`config.mk`:
```
export PLATFORM = ihp-sg13g2
export DESIGN_NAME = uart_rx_module_flat
export DESIGN_NICKNAME = d
export VERILOG_FILES = /design/src/rtl/uart_rx_module_if.sv /design/src/rtl/uart_rx_module.sv /design/src/flat_wrapper.sv
export SDC_FILE = /design/constraint.sdc
export NUM_CORES = 1
export LEC_CHECK = 0
export ABC_AREA = 1
export BUFFER_PORTS_ARGS = -buffer_cell sg13g2_buf_2
export CAP_MARGIN = 20
export CELL_PAD_IN_SITES_DETAIL_PLACEMENT = 1
export CELL_PAD_IN_SITES_GLOBAL_PLACEMENT = 2
export CORE_MARGIN = 20
export CORE_UTILIZATION = 35
export DETAILED_ROUTE_END_ITERATION = 10
export PLACE_DENSITY_LB_ADDON = 0.2
export SLEW_MARGIN = 15
export SYNTH_ARGS = -nofsm -noshare
export SYNTH_HDL_FRONTEND = slang
export SYNTH_SLANG_ARGS = --single-unit
```
`constraint.sdc`:
```
create_clock -name clk -period 0.9 [get_ports clk]
set_input_delay 0.135 -clock clk [delete_from_list [all_inputs] [get_ports clk]]
set_output_delay 0.135 -clock clk [all_outputs]
set_load 0.02 [all_outputs]
```
`src/rtl/uart_rx_module_if.sv`:
```
// Receiver-side bundle: serial input, consumer acknowledge and the received-byte/status outputs.
interface uart_rx_module_if;
    logic       rx_in;
    logic       rx_ack;
    logic [7:0] data_out;
    logic       rx_valid;
    logic       frame_err;
    logic       overrun_err;
    logic       busy;

    // Receiver side: samples the line and reports bytes and errors.
    modport slave (
        input  rx_in,
        input  rx_ack,
        output data_out,
        output rx_valid,
        output frame_err,
        output overrun_err,
        output busy
    );

    // Line driver / consumer side.
    modport master (
        output rx_in,
        output rx_ack,
        input  data_out,
        input  rx_valid,
        input  frame_err,
        input  overrun_err,
        input  busy
    );
endinterface

```
`src/rtl/uart_rx_module.sv`:
```
// 8N1 UART receiver, LSB first, idle high. Samples each data bit at the
// middle of its period, holds the last good byte with a sticky valid flag,
// and reports framing and overrun errors.
module uart_rx_module #(
    parameter int unsigned CLKS_PER_BIT = 16
) (
    input  logic              clk,
    input  logic              reset,
    uart_rx_module_if.slave   bus
);

    localparam int unsigned CNT_W = (CLKS_PER_BIT > 2) ? $clog2(CLKS_PER_BIT) : 1;
    localparam logic [CNT_W-1:0] BIT_LAST  = CNT_W'(CLKS_PER_BIT - 1);
    localparam logic [CNT_W-1:0] HALF_LAST = CNT_W'(CLKS_PER_BIT / 2 - 1);

    typedef enum logic [2:0] {
        IDLE,
        START,
        DATA,
        STOP,
        BREAK_WAIT
    } state_t;

    state_t           state_q, state_d;
    logic [CNT_W-1:0] cnt_q, cnt_d;
    logic [2:0]       idx_q, idx_d;
    logic [7:0]       shift_q, shift_d;
    logic [7:0]       dataOut_q, dataOut_d;
    logic             rxValid_q, rxValid_d;
    logic             frameErr_q, frameErr_d;
    logic             overrun_q, overrun_d;
    logic             rxMeta_q, rxSync_q;
    logic             goodStop;

    // Two-flop synchronizer on the asynchronous line; resets to the idle level.
    always_ff @(posedge clk or negedge reset) begin
        if (!reset) begin
            rxMeta_q <= 1'b1;
            rxSync_q <= 1'b1;
        end else begin
            rxMeta_q <= bus.rx_in;
            rxSync_q <= rxMeta_q;
        end
    end

    // State, counters, shift register and output flags.
    always_ff @(posedge clk or negedge reset) begin
        if (!reset) begin
            state_q    <= IDLE;
            cnt_q      <= '0;
            idx_q      <= '0;
            shift_q    <= '0;
            dataOut_q  <= '0;
            rxValid_q  <= 1'b0;
            frameErr_q <= 1'b0;
            overrun_q  <= 1'b0;
        end else begin
            state_q    <= state_d;
            cnt_q      <= cnt_d;
            idx_q      <= idx_d;
            shift_q    <= shift_d;
            dataOut_q  <= dataOut_d;
            rxValid_q  <= rxValid_d;
            frameErr_q <= frameErr_d;
            overrun_q  <= overrun_d;
        end
    end

    // Frame sequencing plus the valid/overrun handshake; cnt restarts on every state change.
    always_comb begin
        state_d    = state_q;
        cnt_d      = cnt_q + 1'b1;
        idx_d      = idx_q;
        shift_d    = shift_q;
        dataOut_d  = dataOut_q;
        rxValid_d  = rxValid_q;
        overrun_d  = overrun_q;
        frameErr_d = 1'b0;
        goodStop   = 1'b0;

        case (state_q)
            IDLE: begin
                cnt_d = '0;
                if (!rxSync_q) begin
                    state_d = START;
                end
            end
            START: begin
                if (cnt_q == HALF_LAST) begin
                    cnt_d   = '0;
                    idx_d   = '0;
                    state_d = rxSync_q ? IDLE : DATA;
                end
            end
            DATA: begin
                if (cnt_q == BIT_LAST) begin
                    cnt_d          = '0;
                    shift_d[idx_q] = rxSync_q;
                    if (idx_q == 3'd7) begin
                        idx_d   = '0;
                        state_d = STOP;
                    end else begin
                        idx_d = idx_q + 1'b1;
                    end
                end
            end
            STOP: begin
                if (cnt_q == BIT_LAST) begin
                    cnt_d = '0;
                    if (rxSync_q) begin
                        goodStop = 1'b1;
                        state_d  = IDLE;
                    end else begin
                        frameErr_d = 1'b1;
                        state_d    = BREAK_WAIT;
                    end
                end
            end
            BREAK_WAIT: begin
                cnt_d = '0;
                if (rxSync_q) begin
                    state_d = IDLE;
                end
            end
            default: begin
                cnt_d   = '0;
                state_d = IDLE;
            end
        endcase

        if (goodStop) begin
            dataOut_d = shift_q;
            rxValid_d = 1'b1;
            if (rxValid_q && !bus.rx_ack) begin
                overrun_d = 1'b1;
            end else if (bus.rx_ack) begin
                overrun_d = 1'b0;
            end
        end else if (bus.rx_ack && rxValid_q) begin
            rxValid_d = 1'b0;
            overrun_d = 1'b0;
        end
    end

    assign bus.data_out    = dataOut_q;
    assign bus.rx_valid    = rxValid_q;
    assign bus.frame_err   = frameErr_q;
    assign bus.overrun_err = overrun_q;
    assign bus.busy        = (state_q != IDLE);

endmodule
```
`src/flat_wrapper.sv`:
```
// flat-port wrapper written by rule: the top's interface ports become plain ports
module uart_rx_module_flat 
#(
    parameter int unsigned CLKS_PER_BIT = 16
)
  (clk, reset, bus_rx_in, bus_rx_ack, bus_data_out, bus_rx_valid, bus_frame_err, bus_overrun_err, bus_busy);
  uart_rx_module_if bus_i ();
  input  logic clk;
  input  logic reset;
  input wire logic [$bits(bus_i.rx_in)-1:0] bus_rx_in;
  input wire logic [$bits(bus_i.rx_ack)-1:0] bus_rx_ack;
  output wire logic [$bits(bus_i.data_out)-1:0] bus_data_out;
  output wire logic [$bits(bus_i.rx_valid)-1:0] bus_rx_valid;
  output wire logic [$bits(bus_i.frame_err)-1:0] bus_frame_err;
  output wire logic [$bits(bus_i.overrun_err)-1:0] bus_overrun_err;
  output wire logic [$bits(bus_i.busy)-1:0] bus_busy;
  assign bus_i.rx_in = bus_rx_in;
  assign bus_i.rx_ack = bus_rx_ack;
  assign bus_data_out = bus_i.data_out;
  assign bus_rx_valid = bus_i.rx_valid;
  assign bus_frame_err = bus_i.frame_err;
  assign bus_overrun_err = bus_i.overrun_err;
  assign bus_busy = bus_i.busy;
  uart_rx_module #(.CLKS_PER_BIT(CLKS_PER_BIT)) u_core (.clk(clk), .reset(reset), .bus(bus_i));
endmodule
```
# Word level (Yosys, flattened, before mapping)
# Cells that the tools add are included.
# totals
regBits	31
output_inout_bits	12
input_bits	4
# classes
n_mux	30
add_sub_neg	2
order_cmp	2
n_eq_ne	14
n_reduce_logical	13
# ops
cell	n
3-bit 2-to-1 mux	10
3-bit one-hot mux with 5 select lines	1
1-bit 2-to-1 mux	12
2-bit by 1-bit != test with 1-bit output, second input constant	5
8-bit bitwise mux	1
4-bit 2-to-1 mux	2
4-bit one-hot mux with 2 select lines	1
3-bit by 2-bit equality test with 1-bit output, second input constant	2
3-bit equality test, second input constant	2
3-bit one-hot mux with 2 select lines	1
6-bit AND reduction	1
4-bit by 1-bit adder with 4-bit output, second input constant	1
4-bit by 3-bit equality test with 1-bit output, second input constant	1
4-bit equality test, second input constant	1
3-bit by 4-bit less-than comparator with 1-bit output, second input constant	1
2-bit AND reduction	2
2-bit nonzero test	2
3-bit by 1-bit adder with 3-bit output, second input constant	1
1-bit demux with 3-bit select	1
3-bit by 1-bit equality test with 1-bit output, second input constant	1
3-bit by 1-bit >= comparator with 1-bit output, second input constant	1
1-bit logical AND	3
3-bit logical NOT	1
3-bit != test, second input constant	1
other kinds (6)	6

# Depth between registers and ports, before layout
# Gate-level depths: netlist of the first run.
# logic_depth
word_depth	5
ltp_mapped	10
ltp_nobuf	9

# Least setup slack after synthesis of the first run
# No wires, ideal clock.
# synth_path
path_type	flip-flop to flip-flop
startpoint	reg u_core.state_q[1]
endpoint	reg u_core.dataOut_q[0] (netlist: u_core.bus.data_out[0])
t_arrival_ps	807
setup_time_ps	119
path_slack_ps	-25
stages_incl_launch_ff	7
period_less_slack_ps	925
t_required_ps	781
cell_sequence	dfrbpq_1 > inv_2 > nor2_1 > nand2_2 > nand3b_1 > buf_4 > mux2_1
# synth_between
elab_chain_len	2
# synth_lines
element	line	text
start, declared	uart_rx_module.sv:24	state_t state_q, state_d;
start signal, assigned	uart_rx_module.sv:58	state_q <= state_d;
3-bit by 2-bit equality test with 1-bit output	uart_rx_module.sv:81	case (state_q)
1-bit 2-to-1 mux	uart_rx_module.sv:81	
end signal, assigned	uart_rx_module.sv:62	dataOut_q <= dataOut_d;
end, declared	uart_rx_module.sv:28	logic [7:0] dataOut_q, dataOut_d;
# Every way passes these cells.
# A chain may end at the register's enable or synchronous reset.

# Worst setup path after layout of the first run
# layout_path
startpoint	reg u_core.cnt_q[0]
endpoint	reg u_core.dataOut_q[6] (netlist: u_core.bus.data_out[6])
# layout_between
elab_chain_len	3
# layout_lines
element	line	text
start, declared	uart_rx_module.sv:25	logic [CNT_W-1:0] cnt_q, cnt_d;
start signal, assigned	uart_rx_module.sv:59	cnt_q <= cnt_d;
4-bit equality test	uart_rx_module.sv:108	if (cnt_q == BIT_LAST) begin
1-bit 2-to-1 mux	uart_rx_module.sv:108	
1-bit 2-to-1 mux	uart_rx_module.sv:81	
# Every way passes these cells.

==> results of run 1 <==
==> final cells by class <==
| class | instances | area [µm²] |
|---|---|---|
| flip-flops and latches | 31 | 1530 |
| inverters | 14 | 83.5 |
| clock inverters | 1 | 5.44 |
| repair buffers | 64 | 572 |
| fillers | 508 | 3760 |
| multi-input cells | 106 | 1030 |
| clock buffers | 9 | 131 |
==> synth_stat cells (all sizes together) <==
master and n:
nor2b 1, nand3b 1, nor3 5, nand2 40
o21ai 9, a21oi 4, inv 14, buf 2
xnor2 1, mux2 8, nor2 21, nand2b 2
nand3 14, dfrbpq 31
==> worst reg2reg max path, delay by kind of cell, from the launching register on <==
family | cells | stage delay (ns)
buffers and inverters | 2 | 0.24
DFF | 1 | 0.19
muxes | 1 | 0.14
and+or+nand+nor | 3 | 0.32
==> registers in the layout, indices dropped and copies added, names as in the netlist <==
signal,count
u_core.bus.data_out,8
u_core.shift_q,8
u_core.cnt_q,4
u_core.idx_q,3
u_core.state_q,3
u_core.bus.frame_err,1
u_core.bus.overrun_err,1
u_core.bus.rx_valid,1
u_core.rxMeta_q,1
u_core.rxSync_q,1
==> per-layer routing <==
| layer | share of wire | wire length (µm) |
|---|---|---|
| Metal2 | 0.55 | 2510 |
| Metal3 | 0.45 | 2050 |
| Metal4 | 0.0076 | 35 |
| Metal5 | 0 | 0 |
==> what timing repair did <==
| item | CTS | global route |
|---|---|---|
| resized for setup | 17 | 13 |
| endpoints found under the setup margin | 25 | 26 |
| pin swaps | 6 | 6 |
| setup buffers | 2 | 5 |
| hold buffers | 0 | 1 |
| hold endpoints to repair | 0 | 1 |
| gates cloned | 0 | 0 |
==> power breakdown <==
group          total (mW)  internal [mW]  switching (mW)
clock network       0.671          0.368           0.303
logic               0.913          0.410           0.503
registers            2.11           2.05          0.0624
total                3.70           2.83           0.869
==> layout by cell type (no fill, tap or decap) <==
cell and instances:
buf_4 9, nor2_2 9, nand2b_1 2, a21oi_1 3, inv_1 11, buf_1 41
nor3_2 1, nand3_1 14, nand2_2 12, nor2_1 12, o21ai_1 9, nor2b_2 1
inv_2 4, buf_8 4, mux2_1 8, dfrbpq_2 6, nand2_1 28, nand3b_1 1
buf_2 18, xnor2_1 1, dfrbpq_1 25, dlygate4sd3_1 1, nor3_1 4, a21oi_2 1
==> kinds of logic (layout without fill, tap and decap cells) <==
| family | Yosys count | in the layout |
|---|---|---|
| AOI/OAI and AO/OA | 13 | 13 |
| xor gates and xnor gates | 1 | 1 |
| buffers and inverters | 16 | 88 |
| DFF | 31 | 31 |
| muxes | 8 | 8 |
| and+or+nand+nor | 84 | 84 |
==> stage by stage <==
step	area [µm²]	util
floorplan	2600	-
global placement	3020	0.425
detailed placement	3020	0.425
CTS	3240	0.456
global route	3350	0.471
finish	3350	0.471
==> worst paths after layout <==
check / end / slack [ns] / startpoint / depth (start not counted)
worst max-delay path: u_core.bus.data_out[6] / -0.11 / u_core.cnt_q[0] / 6
worst min register to register: u_core.rxSync_q / 0.20 / u_core.rxMeta_q / 0
worst max register to register: u_core.bus.data_out[6] / -0.11 / u_core.cnt_q[0] / 6
worst min-delay path: u_core.bus.rx_valid / 0.08 / bus_rx_ack / 2
min in group asynchronous: u_core.rxMeta_q / 0.15 / reset / 1
max in group asynchronous: u_core.bus.overrun_err / 0.46 / reset / 2
==> flow_metrics.py, run 1 <==
metrics = {
    "synthesis": {
        "synthXorXnorAreaFrac": 0.00560,
        "ys_ff_latch": 31,
        "ys_types": 19,
        "synthTopCellsByArea": "dfrbpq_1 59%, nand2_1 10%, mux2_1 5.6%, nor2_1 5.3%, nand3_1 4.9%",
        "yosysWarnings": 1,
        "syn_avg_cell_area_um2": 16.9,
        "netlist_area_um2": 2590,
        "synth_comb_area_leader": "simple AND/OR/NAND/NOR gates",
        "synth.mux.area_fraction": 0.0560,
        "synth_top_cell_by_area": "dfrbpq_1",
        "syn_inst": 153,
        "yosysTopAreaCellShare": 0.586,
        "synth_nets": 157,
        "synth_simple_gate_area_frac": 0.262,
        "synth_compound_area_frac": 0.0455,
        "seq_area_frac_synth": 0.586,
    },
    "critical_path": {
        "cpMostUsedCell": "buf_8",
        "cp.arrival_ns": 1.10,
        "critical_path_class": "flop to flop",
        "worstPathRequired_ns": 1.00,
        "crit_path_top_delay_cell": "dfrbpq_2",
        "start_kind": "flop",
        "slowest_delay_ns": 0.19,
        "crit_family": "simple AND/OR/NAND/NOR gates",
        "worst-path-buf-inv": 2,
        "crit_fanout": 8,
        "path_cells": "nand2_2, nor3_2, buf_8, nand3b_1, buf_8, mux2_1",
        "cp-end-kind": "flop",
    },
    "global_routing": {
        "overflow": 0,
        "antenna_found_initial": 0,
        "use_metal2": 0.107,
        "grt_usage": 0.0442,
        "grt_pass1_vias": 1285,
        "top_usage_layer": "Metal2",
        "use_metal4": 0.000599,
        "grt_first_pass_wirelength_um": 7690,
        "grt_max_degree": 9,
        "grt_util_metal3": 0.0737,
    },
    "sta": {
        "finalClockSkew_ns": 0.00184,
        "drv_fanout": 0,
        "fin_crit_sh": 1.12,
        "period_needed_ns": 1.01,
        "rsz0062_at_grt": "true",
        "hold_violations": 0,
        "setup_viol": 21,
        "tns_ns": -1.30,
        "max-slew-margin-rel": 0.914,
        "fin_ws_ns": -0.105,
        "whs_ns": 0.0756,
        "fmax_ghz": 0.995,
        "max_slew.worst_pin.slew_ns": 0.215,
        "slew_viol_final": 0,
    },
    "cts": {
        "clock_latency_ns": 0.22,
        "root_buffer": "buf_4",
        "h-tree-depth": 3,
        "cts_tree": "built",
        "numCtsBuffers": 9,
        "clk_pin_slew_ns": 0.04,
        "clock_sinks": 31,
        "cts.path.max_buffers": 2,
    },
    "power": {
        "vdd_drop_max_mv": 8.59,
        "fin_total_pwr_mw": 3.70,
        "power_density_nw_per_um2": 1110,
        "leakage_nw": 229,
    },
    "finish": {
        "n_antenna_cell": 0,
        "area_delta_synth_final_pct": 29.0,
        "layout-drive-gt1-share": 0.289,
        "nets": 230,
        "fin_cells": 225,
    },
    "placement": {
        "globalplace.congestion": 0.488,
        "dp_hpwl_um": 3580,
        "numPortBuffers": 15,
        "pre_cts_slack_ns": -0.139,
        "dp_cells": 207,
    },
    "drt": {
        "route.vias.total": 1195,
        "ant_nets": 0,
        "wire_per_inst_um": 20.4,
        "dr.pass1.iters": 3,
        "drc": 0,
        "viasPerCell": 5.31,
        "drt-initial-drc-count": 42,
        "routed_wirelength_um": 4590,
    },
    "floorplan": {
        "rows": 22,
        "start_util": 0.365,
        "dieArea_um2": 15900,
        "chipWidth_um": 126,
        "taps": 0,
        "core-area_um2": 7110,
        "ioPinCount": 16,
        "die_h_um": 126,
    },
    "status": {
        "status": "finished, violations left",
        "failed_checks": "negative setup slack",
    },
    "flow_run": {
        "drv_cap": 0,
    },
    "worst_hold_path": {
        "hold_class": "input port to flop",
    },
}
(Power assumes the default switching activity.)
==> inputs of run 2 (changes only) <==
--- a/config.mk
+++ b/config.mk
@@ -10,6 +10,7 @@
 export CAP_MARGIN = 20
 export CELL_PAD_IN_SITES_DETAIL_PLACEMENT = 1
 export CELL_PAD_IN_SITES_GLOBAL_PLACEMENT = 2
+export CORE_ASPECT_RATIO = 1.5
 export CORE_MARGIN = 20
 export CORE_UTILIZATION = 35
 export DETAILED_ROUTE_END_ITERATION = 10
==> run 2 against run 1 <==
Effect of this change: critical endpoint is now u_core.idx_q[0]; highest routed layer unchanged; clock power up 3%; fmax is 5.3% lower; first-iteration DRC count increased by 69%; global-route usage grew 0.40 points; worst hold slack lost 0.051 ns; worst setup slack lost 0.056 ns; routed wire length increased by 14%; sequential share of layout area shrank 0.91 points; largest cell class unchanged; non-clock buffer count up 4; the flow still finishes with violations (negative setup slack); combinational power is 23% higher; core utilization up 0.58 points.
==> flow_metrics.py, run 2 (synthesis gave the netlist of run 1 again) <==
metrics = {
    "status": {
        "status": "finished, violations left",
        "failed_checks": "negative setup slack",
    },
    "flow_run": {
        "drv_cap": 0,
    },
    "sta": {
        "max_slew.worst_pin.slew_ns": 0.250,
        "fin_crit_sh": 1.18,
        "finalClockSkew_ns": 0.00541,
        "rsz0062_at_grt": "true",
        "slew_viol_final": 0,
        "fmax_ghz": 0.942,
        "drv_fanout": 0,
        "hold_violations": 0,
        "fin_ws_ns": -0.161,
        "setup_viol": 23,
        "whs_ns": 0.0248,
        "max-slew-margin-rel": 0.900,
        "period_needed_ns": 1.06,
    },
    "critical_path": {
        "cpMostUsedCell": "nand2_2",
        "crit_fanout": 5,
        "slowest_delay_ns": 0.20,
        "critical_path_class": "flop to flop",
        "reg2reg_depth": 9,
        "worstPathRequired_ns": 0.99,
        "crit_path_top_delay_cell": "dfrbpq_2",
        "start_kind": "flop",
        "path_cells": "nand2_2, nor3_2, buf_1, nor2_2, nor2_2, buf_2, nand2_2, nand2_2, nand2b_1",
        "worstReg2RegEnd": "u_core.idx_q[0]",
        "cp.arrival_ns": 1.16,
        "cp-end-kind": "flop",
        "worst-path-buf-inv": 2,
        "crit_family": "simple AND/OR/NAND/NOR gates",
        "worstReg2RegStart": "u_core.cnt_q[1]",
        "regToRegSetupSlack_ns": -0.16,
    },
    "floorplan": {
        "rows": 27,
        "start_util": 0.363,
        "ioPinCount": 16,
        "dieArea_um2": 16000,
        "taps": 0,
        "chipWidth_um": 110,
        "core-area_um2": 7150,
        "die_h_um": 145,
    },
    "drt": {
        "wire_per_inst_um": 22.8,
        "viasPerCell": 5.35,
        "routed_wirelength_um": 5220,
        "dr.pass1.iters": 4,
        "drc": 0,
        "drt-initial-drc-count": 71,
        "route.vias.total": 1226,
        "ant_nets": 0,
    },
    "cts": {
        "clock_sinks": 31,
        "h-tree-depth": 3,
        "clock_latency_ns": 0.21,
        "clk_pin_slew_ns": 0.04,
        "root_buffer": "buf_4",
        "cts_tree": "built",
        "cts.path.max_buffers": 2,
        "numCtsBuffers": 9,
    },
    "global_routing": {
        "grt_usage": 0.0482,
        "grt_max_degree": 9,
        "grt_pass1_vias": 1280,
        "grt_first_pass_wirelength_um": 8360,
        "antenna_found_initial": 0,
        "overflow": 0,
    },
    "finish": {
        "fin_area_um2": 3410,
        "fin_cells": 229,
        "n_antenna_cell": 0,
        "area_delta_synth_final_pct": 31.5,
        "fillers": 525,
        "layout-drive-gt1-share": 0.345,
        "nets": 234,
        "final_cell_mix": "41 x buf_1, 26 x dfrbpq_1, 22 x buf_2",
        "final_common_cell": "buf_1",
    },
    "placement": {
        "dp_cells": 201,
        "numPortBuffers": 15,
        "dpl_cell_area_um2": 2970,
        "globalplace.congestion": 0.478,
        "dp_hpwl_um": 3680,
    },
    "power": {
        "power_density_nw_per_um2": 1150,
        "vdd_drop_max_mv": 12.2,
        "leakage_nw": 225,
        "fin_total_pwr_mw": 3.93,
    },
    "worst_hold_path": {
        "hold_end": "u_core.rxMeta_q",
        "whs_path_depth": 2,
        "worstHoldStart": "bus_rx_in",
        "hold_class": "input port to flop",
    },
}
-- run 2: changes by cell type in the layout (fill, tap and decap cells not counted), moves of 2 or more --
cell / change
buf_4: +2
nand2_2: +8
nor2_2: -2
nand2_1: -8
inv_1: -2
nor2_1: +2
nor3_2: +2
buf_2: +4
inv_2: +2
nor3_1: -2
-- run 2: worst max path at each step --
| stage | cells after the start | slack (ns) | from | endpoint |
|---|---|---|---|---|
| floorplan | 7 | 0.004 | u_core.state_q[0] | u_core.shift_q[5] |
| global placement | 8 | -0.1 | u_core.state_q[2] | u_core.bus.overrun_err |
| detailed placement | 8 | -0.13 | u_core.cnt_q[0] | u_core.state_q[2] |
| CTS | 7 | -0.11 | u_core.cnt_q[0] | u_core.shift_q[2] |
| global route | 9 | -0.24 | u_core.cnt_q[1] | u_core.idx_q[0] |
| finish | 9 | -0.16 | u_core.cnt_q[1] | u_core.idx_q[0] |
-- run 2: cell type report --
type	count	area, µm²	share of cell area
clock buffer	9	131	0.0383
timing repair buffer	68	597	0.175
multi-input combinational	106	1060	0.311
sequential	31	1530	0.448
clock inverter	1	5.44	0.00160
inverter	14	87.1	0.0255
-- run 2: worst register-to-register path, stage by stage (launching register included) --
cell	delay, ns
dfrbpq_2	0.20
nand2_2	0.07
nor3_2	0.14
buf_1	0.11
nor2_2	0.03
nor2_2	0.10
buf_2	0.11
nand2_2	0.08
nand2_2	0.04
nand2b_1	0.06
-- run 2: routing by layer --
layer	wire [µm]	GRT usage	share of wire
Metal5	0	0	0
Metal3	1850	0.0621	0.35
Metal2	3340	0.141	0.64
Metal4	38	0	0.0073
-- run 2: what timing repair did --
action | CTS | global route
pin swaps | 16 | 13
resized for setup | 21 | 22
setup buffers | 23 | 5
cloned | 0 | 0
endpoints found under the setup margin | 25 | 28
hold buffers | 0 | 0
-- run 2: metrics by stage --
step	utilization	setup TNS [ns]	worst slack, ns
6_report	0.477	-2.15	-0.161
5_1_grt	0.477	-3.97	-0.238
4_1_cts	0.468	-1.86	-0.107
3_5_place_dp	0.416	-2.15	-0.132
3_3_place_gp	0.416	-1.49	-0.0980
2_1_floorplan	-	0	0.00433
-- run 2: where the power goes --
| part | total [mW] | internal [mW] | switching, mW |
|---|---|---|---|
| logic | 1.12 | 0.510 | 0.613 |
| clock network | 0.689 | 0.368 | 0.320 |
| registers | 2.12 | 2.05 | 0.0662 |
==> inputs of run 3 (changes only) <==
==> constraint.sdc (replaced) <==
create_clock -name clk -period 0.9 [get_ports clk]
set_input_delay 0 -clock clk [delete_from_list [all_inputs] [get_ports clk]]
set_output_delay 0 -clock clk [all_outputs]
set_load 0.02 [all_outputs]
==> run 3 against run 2 <==
Effect of this change: the run still ends with negative setup slack unresolved; design area shrank 2.6%; worst setup slack improved by 0.015 ns; routed wire length is 6.2% lower; register-to-register slack is essentially flat; cell count is 2.2% lower; global-route usage fell by 0.21 points; non-clock buffer count is 5 lower; fmax increased by 1.4%; clock power increased by 0.9%; clock skew is 0.0028 ns higher; critical endpoint is now u_core.state_q[0]; largest power group unchanged.
==> flow_metrics.py, run 3 (synthesis gave the netlist of run 1 again) <==
metrics = {
    "critical_path": {
        "crit_fanout": 6,
        "reg2reg_depth": 8,
        "regToRegSetupSlack_ns": -0.15,
        "worstReg2RegEnd": "u_core.state_q[0]",
        "cp-end-kind": "flop",
        "worstReg2RegStart": "u_core.cnt_q[1]",
        "cp.arrival_ns": 1.15,
        "endpoint": "u_core.state_q[0]",
        "critical_path_class": "flop to flop",
        "start_kind": "flop",
        "worstPathRequired_ns": 1.00,
        "worstSetupStartpoint": "u_core.cnt_q[1]",
    },
    "finish": {
        "layout-drive-gt1-share": 0.263,
        "final_cell_mix": "38 x buf_1, 30 x nand2_1, 29 x dfrbpq_1",
        "n_antenna_cell": 0,
        "nets": 229,
        "area_delta_synth_final_pct": 28.1,
        "final_common_cell": "buf_1",
        "fin_cells": 224,
    },
    "placement": {
        "dp_cells": 203,
        "pre_cts_slack_ns": -0.169,
        "dp_hpwl_um": 3720,
        "globalplace.congestion": 0.477,
        "numPortBuffers": 15,
    },
    "worst_hold_path": {
        "hold_class": "input port to asynchronous set/reset pin",
    },
    "sta": {
        "slew_viol_final": 0,
        "finalClockSkew_ns": 0.00819,
        "period_needed_ns": 1.05,
        "fin_ws_ns": -0.146,
        "drv_fanout": 0,
        "setup_viol": 24,
        "hold_violations": 0,
        "fmax_ghz": 0.956,
        "max-slew-margin-rel": 0.911,
        "fin_crit_sh": 1.16,
        "tns_ns": -2.16,
        "max_slew.worst_pin.slew_ns": 0.222,
        "rsz0062_at_grt": "true",
    },
    "drt": {
        "viasPerCell": 5.42,
        "wire_per_inst_um": 21.9,
        "ant_nets": 0,
        "drc": 0,
        "wl_metal4_um": 3,
        "wl_metal2_um": 3170,
        "dr.pass1.iters": 4,
        "drt-initial-drc-count": 40,
        "route.vias.total": 1213,
        "wl_metal3_um": 1730,
        "routed_wirelength_um": 4900,
    },
    "flow_run": {
        "drv_cap": 0,
    },
    "floorplan": {
        "chipWidth_um": 110,
        "rows": 27,
        "taps": 0,
        "ioPinCount": 16,
        "dieArea_um2": 16000,
        "core-area_um2": 7150,
        "start_util": 0.363,
        "die_h_um": 145,
    },
    "cts": {
        "numCtsBuffers": 9,
        "h-tree-depth": 3,
        "clk_pin_slew_ns": 0.04,
        "cts.path.max_buffers": 2,
        "clock_sinks": 31,
        "cts_tree": "built",
        "clock_latency_ns": 0.22,
        "root_buffer": "buf_4",
    },
    "global_routing": {
        "antenna_found_initial": 0,
        "grt_pass1_vias": 1305,
        "grt_max_degree": 9,
        "grt_usage": 0.0461,
        "grt_first_pass_wirelength_um": 7990,
        "overflow": 0,
    },
    "power": {
        "vdd_drop_max_mv": 11.8,
        "clockPowerShare": 0.189,
        "p_sw_frac": 0.243,
        "p_switching_mw": 0.890,
        "fin_total_pwr_mw": 3.67,
        "leakage_nw": 232,
        "p_comb_frac": 0.240,
        "p_seq_frac": 0.571,
        "internal-power_mw": 2.78,
        "power_density_nw_per_um2": 1110,
    },
    "status": {
        "status": "finished, violations left",
        "failed_checks": "negative setup slack",
    },
}
==> run 3: cell types whose count changed in the layout (fill, tap and decap cells not counted), moves of 4 or more <==
cell	change
nand2_2	-10
nand2_1	+10
inv_2	-4
inv_1	+4
==> run 3: cell type report <==
type	count	area [µm²]
inverter	14	79.8
clock inverter	1	5.44
sequential	31	1520
fill	520	3830
timing repair buffer	63	557
multi-input combinational	106	1030
clock buffer	9	131
==> run 3: worst min path at each step <==
stage / endpoint / slack (ns) / cells after the start
final: u_core.shift_q[3] / 0.02 / 1
after global routing: u_core.shift_q[1] / 0.008 / 1
after CTS: u_core.shift_q[1] / 0.02 / 1
after detailed placement: u_core.rxMeta_q / 0.11 / 2
after global placement: u_core.rxMeta_q / 0.11 / 2
after floorplan: u_core.rxMeta_q / 0.05 / 1
==> run 3: critical path: stages, from the launching register on <==
cell and delay [ns]:
dfrbpq_1 0.19, nand2_2 0.06, nor3_2 0.11, buf_2 0.13
nor2_2 0.04, nor2_2 0.15, buf_2 0.12, nand3_1 0.07
nand2_1 0.05
==> run 3: per-layer routing <==
layer | share of wire | GRT usage | vias up
Metal1 | - | - | 666
Metal3 | 0.35 | 0.0609 | 2
Metal4 | 0.00061 | 0 | 0
Metal2 | 0.65 | 0.133 | 545
Metal5 | 0 | 0 | -
==> run 3: repair_timing <==
| item | in CTS | in global routing |
|---|---|---|
| hold buffers | 2 | 0 |
| setup buffers | 7 | 2 |
| resized for setup | 16 | 5 |
| setup endpoints to repair | 24 | 25 |
| pin swaps | 8 | 9 |
| gates cloned | 0 | 0 |
| hold endpoints to repair | 3 | 0 |
==> run 3: power by group through the flow <==
stage	clock, mW	sequential [mW]	combinational [mW]
floorplan	0	2.12	0.388
global placement	0	2.10	0.690
detailed placement	0	2.10	0.728
CTS	0.722	2.09	0.843
global route	0.778	2.10	0.972
finish	0.695	2.10	0.880
==> run 3: metrics by stage <==
stage,hold WS (ns),instance area [µm²],utilization
after global placement,0.108,3000,0.419
after detailed placement,0.110,3000,0.419
final,0.0179,3320,0.464
after floorplan,0.0508,2600,-
after global routing,0.00751,3320,0.464
after CTS,0.0164,3280,0.459
